--- src/rtl/rsb_pkg.sv ---
// rsb_pkg: shared constants and elaboration helpers for the ripple-borrow
// subtractor pipeline and its companion ripple-carry adder.
package rsb_pkg;

    // Default datapath width and slice width shared with the adder
    localparam int unsigned RSB_WIDTH = 16;
    localparam int unsigned RSB_M     = 4;

    // Number of pipeline stages: one stage per M-bit slice
    function automatic int unsigned rsb_stages(input int unsigned width, input int unsigned m);
        return (m == 0) ? 0 : width / m;
    endfunction

    // Legal configuration: nonzero slice width that evenly divides the datapath
    function automatic bit rsb_width_ok(input int unsigned width, input int unsigned m);
        return (m != 0) && (m <= width) && ((width % m) == 0);
    endfunction

endpackage

--- src/rtl/rsb_stage.sv ---
// rsb_stage: one M-bit slice of the pipelined subtractor.
// Computes a + ~b + cin and registers result, carry-out and valid while en = 1.
module rsb_stage
    import rsb_pkg::*;
#(
    parameter int unsigned M = RSB_M
) (
    input  logic         clk,
    input  logic         rst_n,
    input  logic         en,
    input  logic [M-1:0] a,
    input  logic [M-1:0] b,
    input  logic         cin,
    input  logic         vin,
    output logic [M-1:0] sum_q,
    output logic         cout_q,
    output logic         v_q
);

    logic [M:0] sum;

    // Slice subtract as add of the inverted subtrahend; bit M is the carry-out
    always_comb begin
        sum = {1'b0, a} + {1'b0, ~b} + {{M{1'b0}}, cin};
    end

    // Stage register; carry resets to 1 so an idle pipe reports no borrow
    always_ff @(posedge clk or negedge rst_n) begin
        if (!rst_n) begin
            sum_q  <= '0;
            cout_q <= 1'b1;
            v_q    <= 1'b0;
        end else if (en) begin
            sum_q  <= sum[M-1:0];
            cout_q <= sum[M];
            v_q    <= vin;
        end
    end

endmodule

--- src/rtl/rsb_pipe.sv ---
// rsb_pipe: pipelined WIDTH-bit ripple-borrow subtractor, Diff = A - B,
// resolving one M-bit slice per stage with valid/ready on both sides.
// Optional signed-overflow output Ovf is built when RSB_OVF_EN is defined.
module rsb_pipe
    import rsb_pkg::*;
#(
    parameter int unsigned WIDTH = RSB_WIDTH,
    parameter int unsigned M     = RSB_M
) (
    input  logic             clk,
    input  logic             rst_n,
    input  logic [WIDTH-1:0] A,
    input  logic [WIDTH-1:0] B,
    input  logic             in_valid,
    output logic             in_ready,
    output logic [WIDTH-1:0] Diff,
    output logic             B_out,
    output logic             out_valid,
    input  logic             out_ready
`ifdef RSB_OVF_EN
    ,
    output logic             Ovf
`endif
);

    localparam int unsigned STAGES = rsb_stages(WIDTH, M);

    logic adv;

    if (!rsb_width_ok(WIDTH, M)) begin : g_cfg_check
        $error("rsb_pipe: WIDTH must be a nonzero multiple of M");
    end

    // The whole pipe advances unless a valid result is blocked downstream
    assign adv      = !(out_valid && !out_ready);
    assign in_ready = adv;

    // Stage k sees operand bits [WIDTH-1:k*M] (skewed k cycles) and produces
    // word = result slices 0..k aligned to its own output register.
    for (genvar k = 0; k < STAGES; k++) begin : g_st
        logic [WIDTH-1:k*M]     a_k;
        logic [WIDTH-1:k*M]     b_k;
        logic [(k+1)*M-1:0]     word;
        logic                   cin;
        logic                   vin;
        logic [M-1:0]           sum_q;
        logic                   cout_q;
        logic                   v_q;

        if (k == 0) begin : g_head
            assign a_k  = A;
            assign b_k  = B;
            assign cin  = 1'b1;
            assign vin  = in_valid;
            assign word = sum_q;
        end else begin : g_body
            logic [WIDTH-1:k*M] a_r;
            logic [WIDTH-1:k*M] b_r;
            logic [k*M-1:0]     w_r;

            // Skew remaining operand slices and deskew finished low slices by one stage
            always_ff @(posedge clk or negedge rst_n) begin
                if (!rst_n) begin
                    a_r <= '0;
                    b_r <= '0;
                    w_r <= '0;
                end else if (adv) begin
                    a_r <= g_st[k-1].a_k[WIDTH-1:k*M];
                    b_r <= g_st[k-1].b_k[WIDTH-1:k*M];
                    w_r <= g_st[k-1].word;
                end
            end

            assign a_k  = a_r;
            assign b_k  = b_r;
            assign cin  = g_st[k-1].cout_q;
            assign vin  = g_st[k-1].v_q;
            assign word = {sum_q, w_r};
        end

        rsb_stage #(.M(M)) u_stage (
            .clk    (clk),
            .rst_n  (rst_n),
            .en     (adv),
            .a      (a_k[k*M +: M]),
            .b      (b_k[k*M +: M]),
            .cin    (cin),
            .vin    (vin),
            .sum_q  (sum_q),
            .cout_q (cout_q),
            .v_q    (v_q)
        );
    end

    assign Diff      = g_st[STAGES-1].word;
    assign B_out     = ~g_st[STAGES-1].cout_q;
    assign out_valid = g_st[STAGES-1].v_q;

`ifdef RSB_OVF_EN
    logic sgn_diff_q;
    logic a_msb_q;

    // Operand signs are captured as the top slice resolves so Ovf lines up with Diff
    always_ff @(posedge clk or negedge rst_n) begin
        if (!rst_n) begin
            sgn_diff_q <= 1'b0;
            a_msb_q    <= 1'b0;
        end else if (adv) begin
            sgn_diff_q <= g_st[STAGES-1].a_k[WIDTH-1] ^ g_st[STAGES-1].b_k[WIDTH-1];
            a_msb_q    <= g_st[STAGES-1].a_k[WIDTH-1];
        end
    end

    assign Ovf = sgn_diff_q && (Diff[WIDTH-1] != a_msb_q);
`endif

endmodule

--- config.mk ---
export PLATFORM = ihp-sg13g2
export DESIGN_NAME = rsb_pipe
export DESIGN_NICKNAME = d
export VERILOG_FILES = /design/src/rtl/rsb_pkg.sv /design/src/rtl/rsb_stage.sv /design/src/rtl/rsb_pipe.sv
export SDC_FILE = /design/constraint.sdc
export NUM_CORES = 1
export LEC_CHECK = 0
export ABC_AREA = 1
export BUFFER_PORTS_ARGS = -buffer_cell sg13g2_buf_4
export CORE_ASPECT_RATIO = 0.5
export CORE_MARGIN = 20
export CORE_UTILIZATION = 45
export CTS_CLUSTER_SIZE = 6
export DETAILED_ROUTE_END_ITERATION = 10
export PLACE_DENSITY = 0.7
export SLEW_MARGIN = 0
export SYNTH_ARGS = -nofsm -noshare
export SYNTH_HDL_FRONTEND = slang
export SYNTH_SLANG_ARGS = --single-unit
--- constraint.sdc ---
create_clock -name clk -period 1.1 [get_ports clk]
set_input_delay 0.11 -clock clk [delete_from_list [all_inputs] [get_ports clk]]
set_output_delay 0.11 -clock clk [all_outputs]
set_load 0.1 [all_outputs]
==> results.ini, run 1 <==
[yosys]
syn_area_per_cell_sq_um = 18.4
yosysMostFrequentCell = dfrbpq_1
synthTopCellsByCount = 96 x dfrbpq_1, 58 x nand2_1, 41 x nor2_1, 39 x a21oi_1, 38 x inv_1
ys_seq_area_frac = 0.621
ys.flop_type = dfrbpq_1
yosys.area.top_type = dfrbpq_1
synthCells = 411
synth_area_sq_um = 7570
yosysUniqueCellTypes = 22
synth_seq_cells = 96
synth_top_area_share = 0.621
syn-num-nets = 447
yosys_warnings = 1
synth_area_leaders = dfrbpq_1 62%, nand2_1 5.6%, a21oi_1 4.7%

[layout]
syn_to_final_growth_pct = 33.4
layout-drive-gt1-share = 0.195
diodes = 0
fillers = 775
nets = 592

[placed_design]
dpl_worst_slack_ns = -0.103
hpwlAfterDp_um = 9110
gp_congestion = 0.485
port_buffers = 54

[setup_path]
path_class = register to output port
path_cells = nor2b_2 > buf_8 > inv_4 > buf_8 > buf_16
cp.arrival_ns = 0.93
crit_fanout = 8
cpPeakStageDelay_ns = 0.19
end_kind = output port
slowest_stage = dfrbpq_2
required_ns = 0.99
startpoint_type = register
cpMostUsedCell = buf_8

[sta]
fin_crit_sh = 0.949
period_needed_ns = 1.04
setup_slack_ns = 0.0564
timing.slew.headroom = 0.910
max_freq_ghz = 0.958
fin_worst_skew_ns = 0.00645
holdWs_ns = 0.0711
finalSetupViolations = 0
drv_slew = 0
tightest_slew_ns = 0.225
drv_fanout = 1
hold_viol_final = 0

[route]
drcViolationCount = 0
wl_per_cell_um = 21.1
viasPerCell = 5.27
first_iter_violations = 128
wirelength_um = 12000
ant_nets = 0
vias = 3000
firstDrtPassIters = 4

[grt]
metal2_usage = 0.152
grt_use_metal3 = 0.0861
grtUsagemetal4 = 0
grt.overflow.total = 0
grt_start_max_net_pins = 17
top_usage_layer = Metal2
antenna_found_initial = 0
grt_pass1_wl_um = 19700
grt_pass1_vias = 3228
grt_use_total = 0.0575

[run]
maxCapViolations = 0

[die]
die_w_um = 223
core_sq_um = 15900
die_h_um = 132
initial_core_util = 0.476
num_rows = 23
pin_count = 55
die_area_sq_um = 29400
taps = 0

[clock_network]
cts_buffer_depth = 2
worstSkewPairLatency_ns = 0.30
numCtsBuffers = 17
root_buffer = buf_8
numClockSinks = 96
cts_tree = done
htreeDepth = 4
clkTransAtPathRegs_ns = 0.03

[power]
p_leak_nw = 450
power.density_nw_per_um2 = 1490
ir_drop_uv = 14500

[run_status]
outcome = finished, violations left
violations = fanout limit

[worst_hold_path]
hold_path_class = input pin to register

-- timing repair --
action / in CTS / in global routing
cloned: 0 / 0
gates resized for setup: 7 / 3
hold buffers: 25 / 1
setup endpoints to repair: 21 / 14
hold endpoints to repair: 25 / 3
setup buffers: 1 / 1
-- metal layers --
metal	vias up	routed length, um
Metal3	24	4850
Metal5	-	0
Metal4	0	89
Metal1	1691	-
Metal2	1285	7080
-- cell families (layout without fill, tap and decap cells) --
logic type / count (synthesis) / in the layout / share of synthesized area
xor gates and xnor gates: 21 / 21 / 0.0403
buffers and inverters: 62 / 220 / 0.0563
AOI/OAI and AO/OA: 74 / 74 / 0.0887
and+or+nand+nor: 139 / 139 / 0.148
muxes: 19 / 19 / 0.0456
DFF: 96 / 96 / 0.621
-- power breakdown --
| group | total, mW | internal [mW] | switching, mW |
|---|---|---|---|
| logic | 4.39 | 1.74 | 2.65 |
| clock network | 3.38 | 2.33 | 1.06 |
| registers | 7.26 | 6.75 | 0.513 |
| total | 15.0 | 10.8 | 4.22 |
-- flip-flops by register name (all words and copies together), names as in the netlist --
| register | cells |
|---|---|
| g_st.u_stage.cout_q | 4 |
| g_st.a_k | 24 |
| g_st.b_k | 24 |
| g_st.g_body.w_r | 24 |
| g_st.u_stage.v_q | 4 |
| g_st.u_stage.sum_q | 16 |
-- critical path, delay by kind of cell (launching register included) --
family	cells	cell delay [ns]
buf+inv	4	0.31
simple gates	1	0.14
flops	1	0.19
-- stage by stage --
step | utilization | cell area (sq um) | setup TNS [ns] | instances | power [mW]
after detailed placement | 0.549 | 8730 | -1.23 | 509 | 11.6
after global placement | 0.549 | 8730 | 0 | 508 | 11.5
final | 0.635 | 10100 | 0 | 569 | 15.0
after floorplan | - | 7570 | 0 | 411 | 10.3
after global routing | 0.635 | 10100 | -0.00518 | 569 | 15.7
after CTS | 0.631 | 10000 | 0 | 567 | 15.1
-- placed cells by master (no fill, tap or decap), types with 21 or more instances in the layout --
cell type and count:
nor2_1 41, nand2_1 58, o21ai_1 35, inv_1 37, buf_4 54, dfrbpq_1 95
dlygate4sd3_1 26, a21oi_1 39, buf_1 61, xnor2_1 21
-- area by class of cell --
type / count / area [sq um] / share of cell area
Sequential cell: 96 / 4700 / 0.466
Timing Repair Buffer: 145 / 1840 / 0.182
Multi-Input combinational cell: 253 / 2440 / 0.242
Inverter: 43 / 252 / 0.0250
Clock buffer: 32 / 858 / 0.0850
-- path summary, 6_finish.rpt --
check | start | endpoint | slack (ns) | cells after the start
max | g_st[3].u_stage.v_q | in_ready | 0.06 | 5
min | B[0] | g_st[0].u_stage.sum_q[0] | 0.07 | 3
min reg2reg | g_st[2].g_body.w_r[0] | g_st[2].g_body.w_r[0] | 0.29 | 2
min in group asynchronous | rst_n | g_st[0].u_stage.sum_q[0] | 0.41 | 2
max reg2reg | g_st[3].u_stage.v_q | g_st[3].g_body.w_r[2] | 0.06 | 5
max in group asynchronous | rst_n | g_st[2].b_k[15] | 0.24 | 4
Note: power is estimated with default switching activity, not from simulation.
==> run 2, diff against run 1 <==
--- a/config.mk
+++ b/config.mk
@@ -12,8 +12,9 @@
 export CORE_UTILIZATION = 45
 export CTS_CLUSTER_SIZE = 6
 export DETAILED_ROUTE_END_ITERATION = 10
-export PLACE_DENSITY = 0.7
+export PLACE_DENSITY = 0.69
 export SLEW_MARGIN = 0
 export SYNTH_ARGS = -nofsm -noshare
 export SYNTH_HDL_FRONTEND = slang
+export SYNTH_HIERARCHICAL = 1
 export SYNTH_SLANG_ARGS = --single-unit
==> run 2 against run 1 <==
  * The flow still finishes with violations (fanout limit)
  * Sequential power grew 2%
  * Non-clock buffer count grew 2
  * Highest routed layer unchanged
  * Synthesized area grew 18%
  * Critical endpoint unchanged
  * Utilization shrank 5.0 points
  * Setup slack gained 0.016 ns
==> results.ini, run 2 <==
[run_status]
outcome = finished, violations left
violations = fanout limit

[layout]
fillers = 984
diodes = 0
nets = 670
layout_common_cells = 155 x nand2_2, 95 x dfrbpq_1, 84 x nand3_1
regArea_sq_um = 4700
layout-drive-gt1-share = 0.394
syn_to_final_growth_pct = 23.0
multi_input_area_sq_um = 3510
layout_commonest_cell = nand2_2

[route]
wl_per_cell_um = 20.8
vias = 3440
first_iter_violations = 147
wirelength_um = 13500
ant_nets = 0
viasPerCell = 5.32
firstDrtPassIters = 4
drcViolationCount = 0

[run]
maxCapViolations = 0

[yosys]
ys.flop_type = dfrbpq_1
synthCells = 495
synthTopCellsByCount = 155 x nand2_2, 96 x dfrbpq_1, 84 x nand3_1, 30 x nand2_1, 24 x xnor2_1
yosys.area.top_type = dfrbpq_1
syn_area_per_cell_sq_um = 18.1
synth_area_leaders = dfrbpq_1 53%, nand2_2 19%, nand3_1 8.5%
synth_top_area_share = 0.525
yosysMostFrequentCell = nand2_2
yosys_warnings = 7
yosysUniqueCellTypes = 21
ys_seq_area_frac = 0.525
syn-num-nets = 531
synth_seq_cells = 96
synth_area_sq_um = 8950

[power]
swShare = 0.300
intPower_mw = 11.0
p_sw_mw = 4.72
p_seq_frac = 0.473
power_frac_comb = 0.313
power.density_nw_per_um2 = 1430
clockPowerShare = 0.214
p_leak_nw = 583
total_power_mw = 15.7
ir_drop_uv = 16900

[setup_path]
startpoint_type = register
r2r_start = g_st[3].u_stage/v_q
crit_path_end = in_ready
cp-startpoint = g_st[3].u_stage/v_q
cp.arrival_ns = 0.92
end_kind = output port
crit_fanout = 8
r2r_cells = 6
required_ns = 0.99
rr_endpoint = g_st[1].u_stage/sum_q[1]
reg2reg_slack_ns = 0.11
path_class = register to output port

[die]
die_w_um = 239
die_h_um = 140
initial_core_util = 0.476
num_rows = 25
pin_count = 55
die_area_sq_um = 33500
taps = 0
core_sq_um = 18800

[sta]
max_freq_ghz = 0.973
fin_crit_sh = 0.934
drv_slew = 0
hold_viol_final = 0
rsz0062_at_grt = false
finalSetupViolations = 0
tightest_slew_ns = 0.224
holdWs_ns = 0.0331
drv_fanout = 1
period_needed_ns = 1.03
timing.slew.headroom = 0.911
tns_ns = 0
fin_worst_skew_ns = 0.00543

[clock_network]
numClockSinks = 96
worstSkewPairLatency_ns = 0.30
cts_buffer_depth = 2
htreeDepth = 4
clkTransAtPathRegs_ns = 0.03
root_buffer = buf_8
cts_tree = done
numCtsBuffers = 17

[worst_hold_path]
hold_path_class = input pin to async pin

[placed_design]
hpwlAfterDp_um = 10200
port_buffers = 54
gp_congestion = 0.479

[grt]
grt_pass1_vias = 3758
grt_pass1_wl_um = 22300
grt_start_max_net_pins = 17
grt.overflow.total = 0
antenna_found_initial = 0
grt_use_total = 0.0562

[run 2: changes by cell type after synthesis, sizes merged, moves of 8 or more]
cell and change:
a21oi -27, mux2 -15, o21ai -31, nor2 -29, nand2 +120, nand3 +73
buf +8, inv -17
[run 2: worst min path at each step]
stage / slack (ns) / to / cells past startpoint / startpoint
2_1_floorplan: 0.20 / g_st[1].a_k[10] / 2 / A[10]
3_3_place_gp: 0.27 / g_st[1].a_k[14] / 3 / A[14]
3_5_place_dp: 0.27 / g_st[1].b_k[4] / 3 / B[4]
4_1_cts: 0.03 / g_st[3].g_body.w_r[1] / 1 / rst_n
5_1_grt: 0.02 / g_st[3].g_body.w_r[1] / 1 / rst_n
6_report: 0.03 / g_st[3].g_body.w_r[1] / 1 / rst_n
[run 2: per-layer routing]
metal | part of all wire | global-route usage | vias to the layer above | wire (um)
Metal2 | 0.58 | 0.143 | 1484 | 7750
Metal1 | - | - | 1938 | -
Metal5 | 0 | 0 | - | 0
Metal4 | 0.0037 | 0 | 0 | 50
Metal3 | 0.42 | 0.0882 | 18 | 5680
[run 2: power by group through the flow]
stage / registers [mW] / logic [mW] / clock network, mW
detailed placement: 7.50 / 4.86 / 0
CTS: 7.47 / 4.95 / 3.44
floorplan: 8.35 / 3.10 / 0
finish: 7.44 / 4.93 / 3.37
global placement: 7.49 / 4.79 / 0
global route: 7.58 / 5.38 / 3.56
[run 2: layout make-up]
type,count,area share
clock buffer,32,0.0779
inverter,26,0.0160
multi-input combinational,345,0.319
sequential,96,0.427
tie,1,0.000659
timing repair buffer,147,0.160
[run 2: through the flow]
step,cell area (sq um),cells,setup slack (ns),util
after floorplan,8960,495,0.00283,-
after global placement,9730,589,0.191,0.517
after detailed placement,9730,589,0.192,0.517
after CTS,11000,647,0.00565,0.585
after global routing,11000,647,0.0106,0.585
final,11000,647,0.0725,0.585
[run 2: kinds of logic after synthesis]
logic type                after synthesis  share of synthesized area
other                                   1                   0.000811
and+or+nand+nor                       301                      0.329
DFF                                    96                      0.525
AOI/OAI and AO/OA                      16                     0.0162
buffers and inverters                  53                     0.0821
muxes                                   4                    0.00811
xor gates and xnor gates               24                     0.0389
[run 2: what timing repair did]
action                                  4_1_cts  5_1_grt
pin swaps                                     1        0
resized for setup                             1        2
hold buffers                                 25        0
endpoints found under the setup margin        1        2
endpoints found under the hold margin        25        0
gates cloned                                  0        0
setup buffers                                 1        0
[run 2: worst max-delay path, stage by stage (launching register included)]
cell and delay (ns):
dfrbpq_2 0.22, nand2_2 0.08, buf_8 0.10, buf_4 0.11, buf_8 0.12
